### config.mk
export PLATFORM = asap7
export DESIGN_NAME = alu_serial
export DESIGN_NICKNAME = d
export VERILOG_FILES = /design/src/rtl/alu_pkg.sv /design/src/rtl/alu1bit.sv /design/src/rtl/alu_serial.sv
export SDC_FILE = /design/constraint.sdc
export NUM_CORES = 1
export LEC_CHECK = 0
export ABC_AREA = 0
export BUFFER_PORTS_ARGS = -buffer_cell BUFx2_ASAP7_75t_R
export CAP_MARGIN = 20
export CORE_MARGIN = 1.5
export CORE_UTILIZATION = 25
export CORNER = WC
export CTS_BUF_LIST = BUFx16f_ASAP7_75t_R
export CTS_CLUSTER_SIZE = 16
export DETAILED_ROUTE_END_ITERATION = 10
export PLACE_DENSITY = 0.53
export SYNTH_ARGS = -nofsm -noshare
export SYNTH_HDL_FRONTEND = slang
export SYNTH_SLANG_ARGS = --single-unit
### constraint.sdc
# times in ps, capacitances in fF
create_clock -name clk -period 370 [get_ports clk]
set_clock_uncertainty 20 [all_clocks]
set_input_delay 55.5 -clock clk [delete_from_list [all_inputs] [get_ports clk]]
set_output_delay 55.5 -clock clk [all_outputs]
set_load 0.5 [all_outputs]
### src/rtl/alu_pkg.sv
// Shared types for the bit-serial ALU.
// Op encoding matches the alu1bit slice.
package alu_pkg;

  typedef enum logic [1:0] {
    OP_NOR = 2'b00,
    OP_XOR = 2'b01,
    OP_ADD = 2'b10,
    OP_SUB = 2'b11
  } op_t;

  typedef enum logic [1:0] {
    S_IDLE = 2'b00,
    S_RUN  = 2'b01,
    S_DONE = 2'b10
  } state_t;

  function automatic int cnt_w(input int w);
    return (w <= 1) ? 1 : $clog2(w);
  endfunction

endpackage

### src/rtl/alu1bit.sv
// One-bit ALU slice: NOR, XOR, full add/sub.
// a_ns=1 inverts b on the arithmetic path.
module alu1bit
  import alu_pkg::*;
(
  input  logic a,
  input  logic b,
  input  logic cin,
  input  logic a_ns,
  input  op_t  op,
  output logic s,
  output logic cout
);

  logic bx;

  always_comb begin
    bx   = b ^ a_ns;
    s    = 1'b0;
    cout = 1'b0;
    unique case (op)
      OP_NOR: s = ~(a | b);
      OP_XOR: s = a ^ b;
      OP_ADD, OP_SUB: begin
        s    = a ^ bx ^ cin;
        cout = (a & bx) | (cin & (a ^ bx));
      end
      default: begin
        s    = 1'b0;
        cout = 1'b0;
      end
    endcase
  end

endmodule

### src/rtl/alu_serial.sv
// Bit-serial N-bit ALU: one alu1bit slice, LSB first,
// one bit per cycle, done pulse with result and flags.
module alu_serial
  import alu_pkg::*;
#(
  parameter int WIDTH = 8
) (
  input  logic             clk,
  input  logic             rst_n,
  input  logic             start,
  input  logic [1:0]       op,
  input  logic [WIDTH-1:0] a,
  input  logic [WIDTH-1:0] b,
  output logic             ready,
  output logic             busy,
  output logic             done,
  output logic [WIDTH-1:0] result,
  output logic             carry,
  output logic             ovf,
  output logic             zero
);

  localparam int CW = cnt_w(WIDTH);

  state_t           state_q, state_d;
  logic [CW-1:0]    cnt_q, cnt_d;
  logic [WIDTH-1:0] a_q, a_d;
  logic [WIDTH-1:0] b_q, b_d;
  logic [WIDTH-1:0] res_q, res_d;
  op_t              op_q, op_d;
  logic             cy_q, cy_d;
  logic             carry_q, carry_d;
  logic             ovf_q, ovf_d;
  logic             zero_q, zero_d;

  logic             accept;
  logic             last;
  logic             s;
  logic             co;
  logic [WIDTH-1:0] res_sh;

  alu1bit u_slice (
    .a    (a_q[0]),
    .b    (b_q[0]),
    .cin  (cy_q),
    .a_ns (op_q[0]),
    .op   (op_q),
    .s    (s),
    .cout (co)
  );

  assign accept = start & (state_q != S_RUN);
  assign last   = (state_q == S_RUN) &&
                  (cnt_q == CW'(WIDTH - 1));
  // New bit enters at the MSB; works for WIDTH=1 too.
  assign res_sh = (res_q >> 1) |
                  (WIDTH'(s) << (WIDTH - 1));

  always_comb begin
    state_d = state_q;
    cnt_d   = cnt_q;
    a_d     = a_q;
    b_d     = b_q;
    res_d   = res_q;
    op_d    = op_q;
    cy_d    = cy_q;
    carry_d = carry_q;
    ovf_d   = ovf_q;
    zero_d  = zero_q;

    unique case (state_q)
      S_IDLE:  if (accept) state_d = S_RUN;
      S_RUN:   if (last) state_d = S_DONE;
      S_DONE:  state_d = accept ? S_RUN : S_IDLE;
      default: state_d = S_IDLE;
    endcase

    if (accept) begin
      a_d   = a;
      b_d   = b;
      op_d  = op_t'(op);
      cnt_d = '0;
      cy_d  = op[1] & op[0];
      res_d = '0;
    end else if (state_q == S_RUN) begin
      a_d   = a_q >> 1;
      b_d   = b_q >> 1;
      res_d = res_sh;
      cy_d  = co;
      if (!last) cnt_d = cnt_q + CW'(1);
      if (last) begin
        carry_d = co;
        // cy_q is still the carry into the MSB here
        ovf_d   = op_q[1] & (cy_q ^ co);
        zero_d  = (res_sh == '0);
      end
    end
  end

  always_ff @(posedge clk or negedge rst_n) begin
    if (!rst_n) begin
      state_q <= S_IDLE;
      cnt_q   <= '0;
      a_q     <= '0;
      b_q     <= '0;
      res_q   <= '0;
      op_q    <= OP_NOR;
      cy_q    <= 1'b0;
      carry_q <= 1'b0;
      ovf_q   <= 1'b0;
      zero_q  <= 1'b0;
    end else begin
      state_q <= state_d;
      cnt_q   <= cnt_d;
      a_q     <= a_d;
      b_q     <= b_d;
      res_q   <= res_d;
      op_q    <= op_d;
      cy_q    <= cy_d;
      carry_q <= carry_d;
      ovf_q   <= ovf_d;
      zero_q  <= zero_d;
    end
  end

  assign ready  = (state_q != S_RUN);
  assign busy   = (state_q == S_RUN);
  assign done   = (state_q == S_DONE);
  assign result = res_q;
  assign carry  = carry_q;
  assign ovf    = ovf_q;
  assign zero   = zero_q;

endmodule

## Word-level counts from Yosys, hierarchy flattened

Index checks and enable logic that the tools add are counted.

| word-level totals | value |
|---|---|
| bits in registers | 35 |

| operators by class | value |
|---|---|
| reductions and logical operators | 9 |
| equal/unequal tests | 10 |
| mux-type cells | 17 |
| $add $sub $neg | 1 |
| bitwise logic cells | 15 |

Operators by type and width:

| operator | count |
|---|---|
| $mux 8 | 6 |
| $mux 3 | 3 |
| $logic_not 8->1 | 1 |
| $or 7x8->8 | 1 |
| $eq 2x2->1 const B | 3 |
| $pmux 2 s3 | 1 |
| $and 1x1->1 | 5 |
| $xor 1x1->1 | 5 |
| $eq 2x1->1 const B | 2 |
| $logic_not 2->1 | 2 |
| $mux 1 | 4 |
| $mux 2 | 2 |
| $ne 2x1->1 const B | 2 |
| $ne 2x2->1 const B | 2 |
| $reduce_and 2->1 | 2 |
| $add 3x1->3 const B | 1 |
| $eq 3x3->1 const B | 1 |
| $pmux 1 s3 | 1 |
| $reduce_and 3->1 | 1 |
| $not 1->1 | 2 |
| $or 1x1->1 | 2 |
| $reduce_bool 2->1 | 1 |
| $reduce_or 2->1 | 1 |
| $logic_and 1x1->1 | 1 |

## Depth between registers and ports, before layout

Gate-level depths: netlist of run 1.

| depth | value |
|---|---|
| depth in word-level cells | 7 |
| gate-level depth with buffers | 6 |
| depth with buffers taken out | 5 |

## Modules after synthesis

A second synthesis of run 1 with hierarchy kept.

| unflattened totals | value |
|---|---|
| cells, all modules | 173 |
| area, all modules | 26.215 um2 |

Modules (own cells, without submodules):

| module | seq. area each (um2) | cells an instance | area an instance (um2) | times used |
|---|---|---|---|---|
| alu_serial | 13.268 | 164 | 25.180 | 1 |
| alu1bit | 0.000 | 9 | 1.035 | 1 |

## Worst setup path before layout of run 1

OpenSTA, ideal clock, no wires.

| timing path | value |
|---|---|
| path kind | register to register |
| start point | reg b_q[0] |
| end point | reg res_q[7] (netlist: result[7]) |
| arrival time | 341.1 ps |
| period minus slack after synthesis | 395.3 ps |
| path buffers | 0 |
| stages on the path, launching flop included | 6 |
| required time | 315.8 ps |
| library setup time | 34.2 ps |
| path slack | -25.3 ps |
| path through | DFFASRHQNx1 > XOR2x2 > FAx1 > AND2x2 > AOI211x1 > OA21x2 |

| on the way | value |
|---|---|
| cells in the longest elaborated chain, start to end | 7 |
| elaborated cells on any way between the ends | 10 |
| classes of those cells | 3 x mux; 7 x bitwise |

RTL lines:

| what | line | source |
|---|---|---|
| start: declaration | alu_serial.sv:28 | `logic [WIDTH-1:0] b_q, b_d;` |
| start signal: assignment | alu_serial.sv:105 | `b_q <= '0;` |
| start signal: assignment | alu_serial.sv:116 | `b_q <= b_d;` |
| $xor 1x1->1 | alu1bit.sv:18 | `bx = b ^ a_ns;` |
| $xor 1x1->1 (2 in series) | alu1bit.sv:25 | `s = a ^ bx ^ cin;` |
| $pmux 1 s3 (*) | alu1bit.sv:21 | `unique case (op)` |
| $or 7x8->8 (*) | alu_serial.sv:56 | `assign res_sh = (res_q >> 1) \|` |
| $mux 8 (*) | alu_serial.sv:85 | `end else if (state_q == S_RUN) begin` |
| $mux 8 (*) | alu_serial.sv:78 | `if (accept) begin` |
| end signal: assignment | alu_serial.sv:117 | `res_q <= res_d;` |
| end: declaration | alu_serial.sv:29 | `logic [WIDTH-1:0] res_q, res_d;` |

Mark *: on every way between the ends. The rest lies on a longest branch, timed or not. The select of a mux whose other input is x is not followed.
A chain may end at the register's enable or synchronous reset.

## Worst setup path after layout of run 1

Same ends and word-level chain as after synthesis.

==> results_dict.tcl, run 1 <==
set metrics [dict create \
    outcome "finished, violations left" \
    violations "setup timing" \
    syn_inst 169 \
    cts.sinks 35 \
    post-route-util_pct 34.76 \
    grtUsageTotal_pct 4.067 \
    grt_pass1_vias 1811 \
    vias_per_cell 5.766 \
    nets 282 \
    drv_slew 0 \
    critical_path_class "register to register" \
    max_cap_violations 0 \
    htree_levels 2 \
    synth_cell_types 28 \
    arrival_ps 380 \
    drt_iter0_drc 42 \
    start_util_pct 25.66 \
    slowest_delay_ps 93 \
    synth_seq_area_share_pct 50.98 \
    wl_m2_um 222 \
    crit_chain "XOR2x2 > FAx1 > AND2x2 > AOI211x1 > OA21x2" \
    gp_congestion 0.5313 \
    min_path_type "primary input to register" \
    syn_area_um2 26.03 \
    pre_cts_slack_ps -7.141 \
    ys_ff_latch 35 \
    multi_input_area_um2 10.82 \
    nFillCells 515 \
    tightestPinTransition_ps 236.8 \
    slowest_stage "DFFASRHQNx1" \
    p_leak_nw 332.0 \
    cts.path.max_buffers 2 \
    finalSetupTns_ps -7.369 \
    relSlewSlack_pct 25.99 \
    num_rows 37 \
    hpwl_um 400.2 \
    yosys_warnings 1 \
    required_ps 373 \
    ant_nets 0 \
    ys_async_sr_fraction_pct 100.0 \
    rsz0062_at_grt "true" \
    drt-pass1-iter-count 2 \
    period_needed_ps 376.8 \
    avgSynthCellArea_um2 0.1540 \
    dr_wl_m3_um 257 \
    crit_fanout 2 \
    cts_root_buffer "BUFx16f" \
    seq_area_um2 13.27 \
    power_density_nw_per_um2 14900 \
    vdd_drop_max_uv 3635 \
    finalWorstSetupSlack_ps -6.832 \
    clkLatencyLatePin_ps 55 \
    synth_flop_cell "DFFASRHQNx1" \
    grt_max_degree 36 \
    die_h_um 13.20 \
    grt_overflow 0 \
    hold_viol 0 \
    grt_pass1_wl_um 905 \
    antenna_cells 0 \
    fp.coreArea_um2 101.4 \
    synthToLayoutAreaGrowth_pct 35.46 \
    drcViolationCount 0 \
    wl_um 554 \
    cts_made_buffers 5 \
    io_buffers 34 \
    top_layer_used "M5" \
    end_kind "register" \
    finalCritPeriodShare_pct 101.8 \
    die_x_um 13.20 \
    dp_cells 322 \
    die_area_um2 174.3 \
    drive_above_1_share_pct 37.69 \
    final_cells 334 \
    num_io_pins 35 \
    postCtsHoldBufs 0 \
    finalSetupViolCount 2 \
    m4_length_um 44 \
    via_count 1926 \
    clk_pin_slew_ps 14 \
    wl_per_cell_um 1.659 \
    tritoncts "built" \
    cp-start-kind "register" \
    fmax_ghz 2.654 \
]
==> state kept, by name, summed over array words and instances (netlist names) <==
register and flops:
carry 1, result 8, zero 1, ovf 1, cnt_q 3, a_q 8, b_q 8, cy_q 1
state_q 2, op_q 2
==> per-layer routing <==
metal / vias up / global-route usage (%)
M6: 0 / 0
M3: 89 / 7.369
M4: 26 / 1.658
M1: 712 / -
M2: 1099 / 9.035
M5: 0 / 2.003
M7: - / 0
==> cell type report <==
class                      instances  share of cell area, %
multi-input combinational         99                  30.69
inverter                          23                  3.019
tap                               74                  6.121
timing repair buffer              60                  13.19
tie                               35                  4.342
sequential                        35                  37.63
clock buffer                       5                  4.549
clock inverter                     3                 0.4549
==> worst max-delay path, delay by kind of cell, from the launching register on <==
kind / cells / cell delay, ps
adders and majority gates: 1 / 68
xor gates and xnor gates: 1 / 54
AOI/OAI and AO/OA: 2 / 71
DFF: 1 / 93
and+or+nand+nor: 1 / 38
==> worst paths after layout <==
path / startpoint / to / slack (ps) / cells after the start
hold reg to reg: a_q[6] / a_q[5] / 59 / 1
setup / recovery: b_q[0] / result[7] / -7 / 5
hold / removal: a[7] / a_q[7] / 30 / 2
min in group asynchronous: rst_n / a_q[2] / 31 / 1
setup reg to reg: b_q[0] / result[7] / -7 / 5
max in group asynchronous: rst_n / result[6] / 253 / 1
==> cell usage after synthesis (2+ instances only) <==
cell type	n	area, um2
DFFASRHQNx1	35	13.27
INVx1	21	0.9185
NAND2x1	17	1.487
OA211x2	17	1.983
AOI21x1	14	1.633
OR3x1	9	0.7873
OAI21x1	8	0.9331
BUFx2	7	0.5103
AO21x1	6	0.5249
AND2x2	4	0.3499
AND3x1	4	0.3499
BUFx3	3	0.2624
OA21x2	3	0.3062
OAI22x1	3	0.4374
FAx1	2	0.4082
INVx2	2	0.1166
NOR2x1	2	0.1750
OR5x1	2	0.2333
==> metrics by stage <==
stage	total power, mW	hold slack [ps]	area [um2]
global route	0.5480	29.57	35.25
floorplan	0.3453	7.252	27.51
CTS	0.5286	28.50	35.17
global placement	0.4020	60.91	32.92
finish	0.5253	29.97	35.25
detailed placement	0.4032	61.57	32.92
==> kinds of logic after synthesis <==
family	synth area share, %
AO/OA/AOI/OAI	24.15
XOR/XNOR	1.232
adder cells (fa/ha/maj)	1.569
buffers and inverters	7.507
flip-flops	50.98
other	0.1681
AND/OR/NAND/NOR	14.40
==> layout by cell type, fill, tap and decap left out, types with 2 or more instances in the layout <==
master	count
FAx1	2
OA211x2	17
DFFASRHQNx1	35
NOR2x1	2
BUFx16f	5
AOI21x1	14
BUFx3	2
OA21x2	3
INVx2	4
OAI21x1	8
INVx1	21
TIEHIx1	35
AND2x2	4
OAI22x1	3
BUFx2	55
NAND2x1	16
AND3x1	4
OR3x1	9
AO21x1	6
OR5x1	2
==> power by group <==
group	leakage (nW)	switching (mW)	internal, mW
Clock	37.1	0.0367	0.0741
Combinational	214	0.115	0.123
Sequential	80.5	0.0292	0.148
Total	332	0.181	0.344
==> timing repair <==
item	in CTS	in global routing
resized for setup	4	1
gates cloned	1	0
endpoints found under the setup margin	3	3
setup buffers	2	1
hold endpoints to repair	0	0
Note: power is estimated with default switching activity, not from simulation.
==> inputs of run 2 (changes only) <==
Settings changed: CAP_MARGIN 20 to 30, CORE_MARGIN 1.5 to default, GPL_ROUTABILITY_DRIVEN from default to 0.
==> results_dict.tcl, run 2 (same netlist as run 1, synthesis figures left out) <==
set metrics [dict create \
    critPathBufInv 0 \
    tritoncts "built" \
    cts.sinks 35 \
    fin_area_um2 35.25 \
    synthToLayoutAreaGrowth_pct 35.46 \
    fmax_ghz 2.638 \
    final_cell_mix "BUFx2 (55), DFFASRHQNx1 (35), TIEHIx1 (35)" \
    hold_viol 0 \
    wl_um 525 \
    tightestPinTransition_ps 243.0 \
    cp_top_family "flip-flops" \
    r2r_cells 5 \
    max_cap_violations 0 \
    relSlewSlack_pct 24.05 \
    cts_made_buffers 5 \
    drive_above_1_share_pct 37.69 \
    io_buffers 34 \
    min_path_type "primary input to register" \
    post-route-util_pct 34.76 \
    power_density_nw_per_um2 14830 \
    grt_overflow 0 \
    period_needed_ps 379.1 \
    required_ps 373 \
    placed_area_um2 32.91 \
    drt_iter0_drc 56 \
    slowest_stage "DFFASRHQNx1" \
    pre_cts_slack_ps -4.818 \
    fp.coreArea_um2 101.4 \
    slowest_delay_ps 94 \
    drv_slew 0 \
    p_leak_nw 332.0 \
    crit_chain "XOR2x2 > FAx1 > AND2x2 > AOI211x1 > OA21x2" \
    vias_per_cell 5.539 \
    cp-start-kind "register" \
    crit_fanout 2 \
    ant_nets 0 \
    die_area_um2 148.9 \
    grt_max_degree 36 \
    antenna_cells 0 \
    clkLatencyLatePin_ps 55 \
    hpwl_um 377.9 \
    finalCritPeriodShare_pct 102.5 \
    final_common_cell "BUFx2" \
    num_rows 37 \
    htree_levels 2 \
    cts_root_buffer "BUFx16f" \
    cts.path.max_buffers 2 \
    regToRegSetupSlack_ps -9 \
    die_x_um 12.20 \
    min_path_cells 2 \
    arrival_ps 382 \
    hold_end "cnt_q[2]" \
    grtUsageTotal_pct 4.425 \
    finalSetupViolCount 2 \
    drt-pass1-iter-count 2 \
    worstReg2RegStart "op_q[0]" \
    grt_pass1_wl_um 840 \
    wl_per_cell_um 1.572 \
    num_io_pins 35 \
    r2r-end "result[7]" \
    rsz0062_at_grt "true" \
    drcViolationCount 0 \
    die_h_um 12.20 \
    nets 282 \
    nFillCells 514 \
    critical_path_class "register to register" \
    finalPower_mw 0.5227 \
    grt_pass1_vias 1788 \
    via_count 1850 \
    finalWorstSetupSlack_ps -9.124 \
    finalSetupTns_ps -13.22 \
    vdd_drop_max_uv 4011 \
    start_util_pct 25.66 \
    violations "setup timing" \
    clk_pin_slew_ps 14 \
    outcome "finished, violations left" \
    end_kind "register" \
    hold_start "start" \
]
run 2: cell counts in the layout (fill, tap and decap cells not counted):
No cell type changed its count.
run 2: repair_timing:
action | 4_1_cts | 5_1_grt
endpoints found under the setup margin | 3 | 2
pin swaps | 0 | 0
cloned | 1 | 0
resized for setup | 4 | 1
hold buffers | 0 | 0
setup buffers | 4 | 0
run 2: stage by stage:
| step | hold WS, ps | instances |
|---|---|---|
| finish | 22.54 | 334 |
| global placement | 60.56 | 321 |
| CTS | 23.54 | 334 |
| global route | 26.36 | 334 |
| detailed placement | 61.02 | 321 |
| floorplan | 7.252 | 203 |
run 2: power breakdown:
part	total (mW)	switching [mW]	internal [mW]
clock	0.110	0.0359	0.0741
combinational	0.235	0.114	0.122
sequential	0.177	0.0295	0.148
run 2: layout make-up:
cell class	count	area [um2]	area share, %
sequential	35	13.27	37.63
multi-input combinational	99	10.82	30.69
timing repair buffer	60	4.651	13.19
tap	74	2.158	6.121
clock buffer	5	1.604	4.549
tie	35	1.531	4.342
inverter	23	1.064	3.019
clock inverter	3	0.1604	0.4549
run 2: worst max path at each step:
stage,cells past startpoint,slack [ps],start,endpoint
2_1_floorplan,5,-25,b_q[0],result[7]
3_3_place_gp,5,-3,op_q[0],result[7]
3_5_place_dp,5,-5,op_q[0],result[7]
4_1_cts,5,-9,op_q[0],result[7]
5_1_grt,5,-21,b_q[0],result[7]
6_report,5,-9,op_q[0],result[7]
run 2: worst register-to-register path, delay by kind of cell (launching register included):
| family | cells | stage delay (ps) |
|---|---|---|
| adder cells (fa/ha/maj) | 1 | 58 |
| AND/OR/NAND/NOR | 1 | 38 |
| AO/OA/AOI/OAI | 2 | 73 |
| flip-flops | 1 | 94 |
| XOR/XNOR | 1 | 64 |
run 2: per-layer routing:
metal / vias up / wire [um] / part of all wire (%) / global-route usage [%]
M7: - / 0 / 0 / 0
M6: 0 / 0 / 0 / 0
M5: 0 / 18 / 3.4 / 1.575
M4: 23 / 41 / 7.8 / 2.005
M3: 79 / 237 / 45 / 8.344
M2: 1036 / 227 / 43 / 9.874
M1: 712 / - / - / -
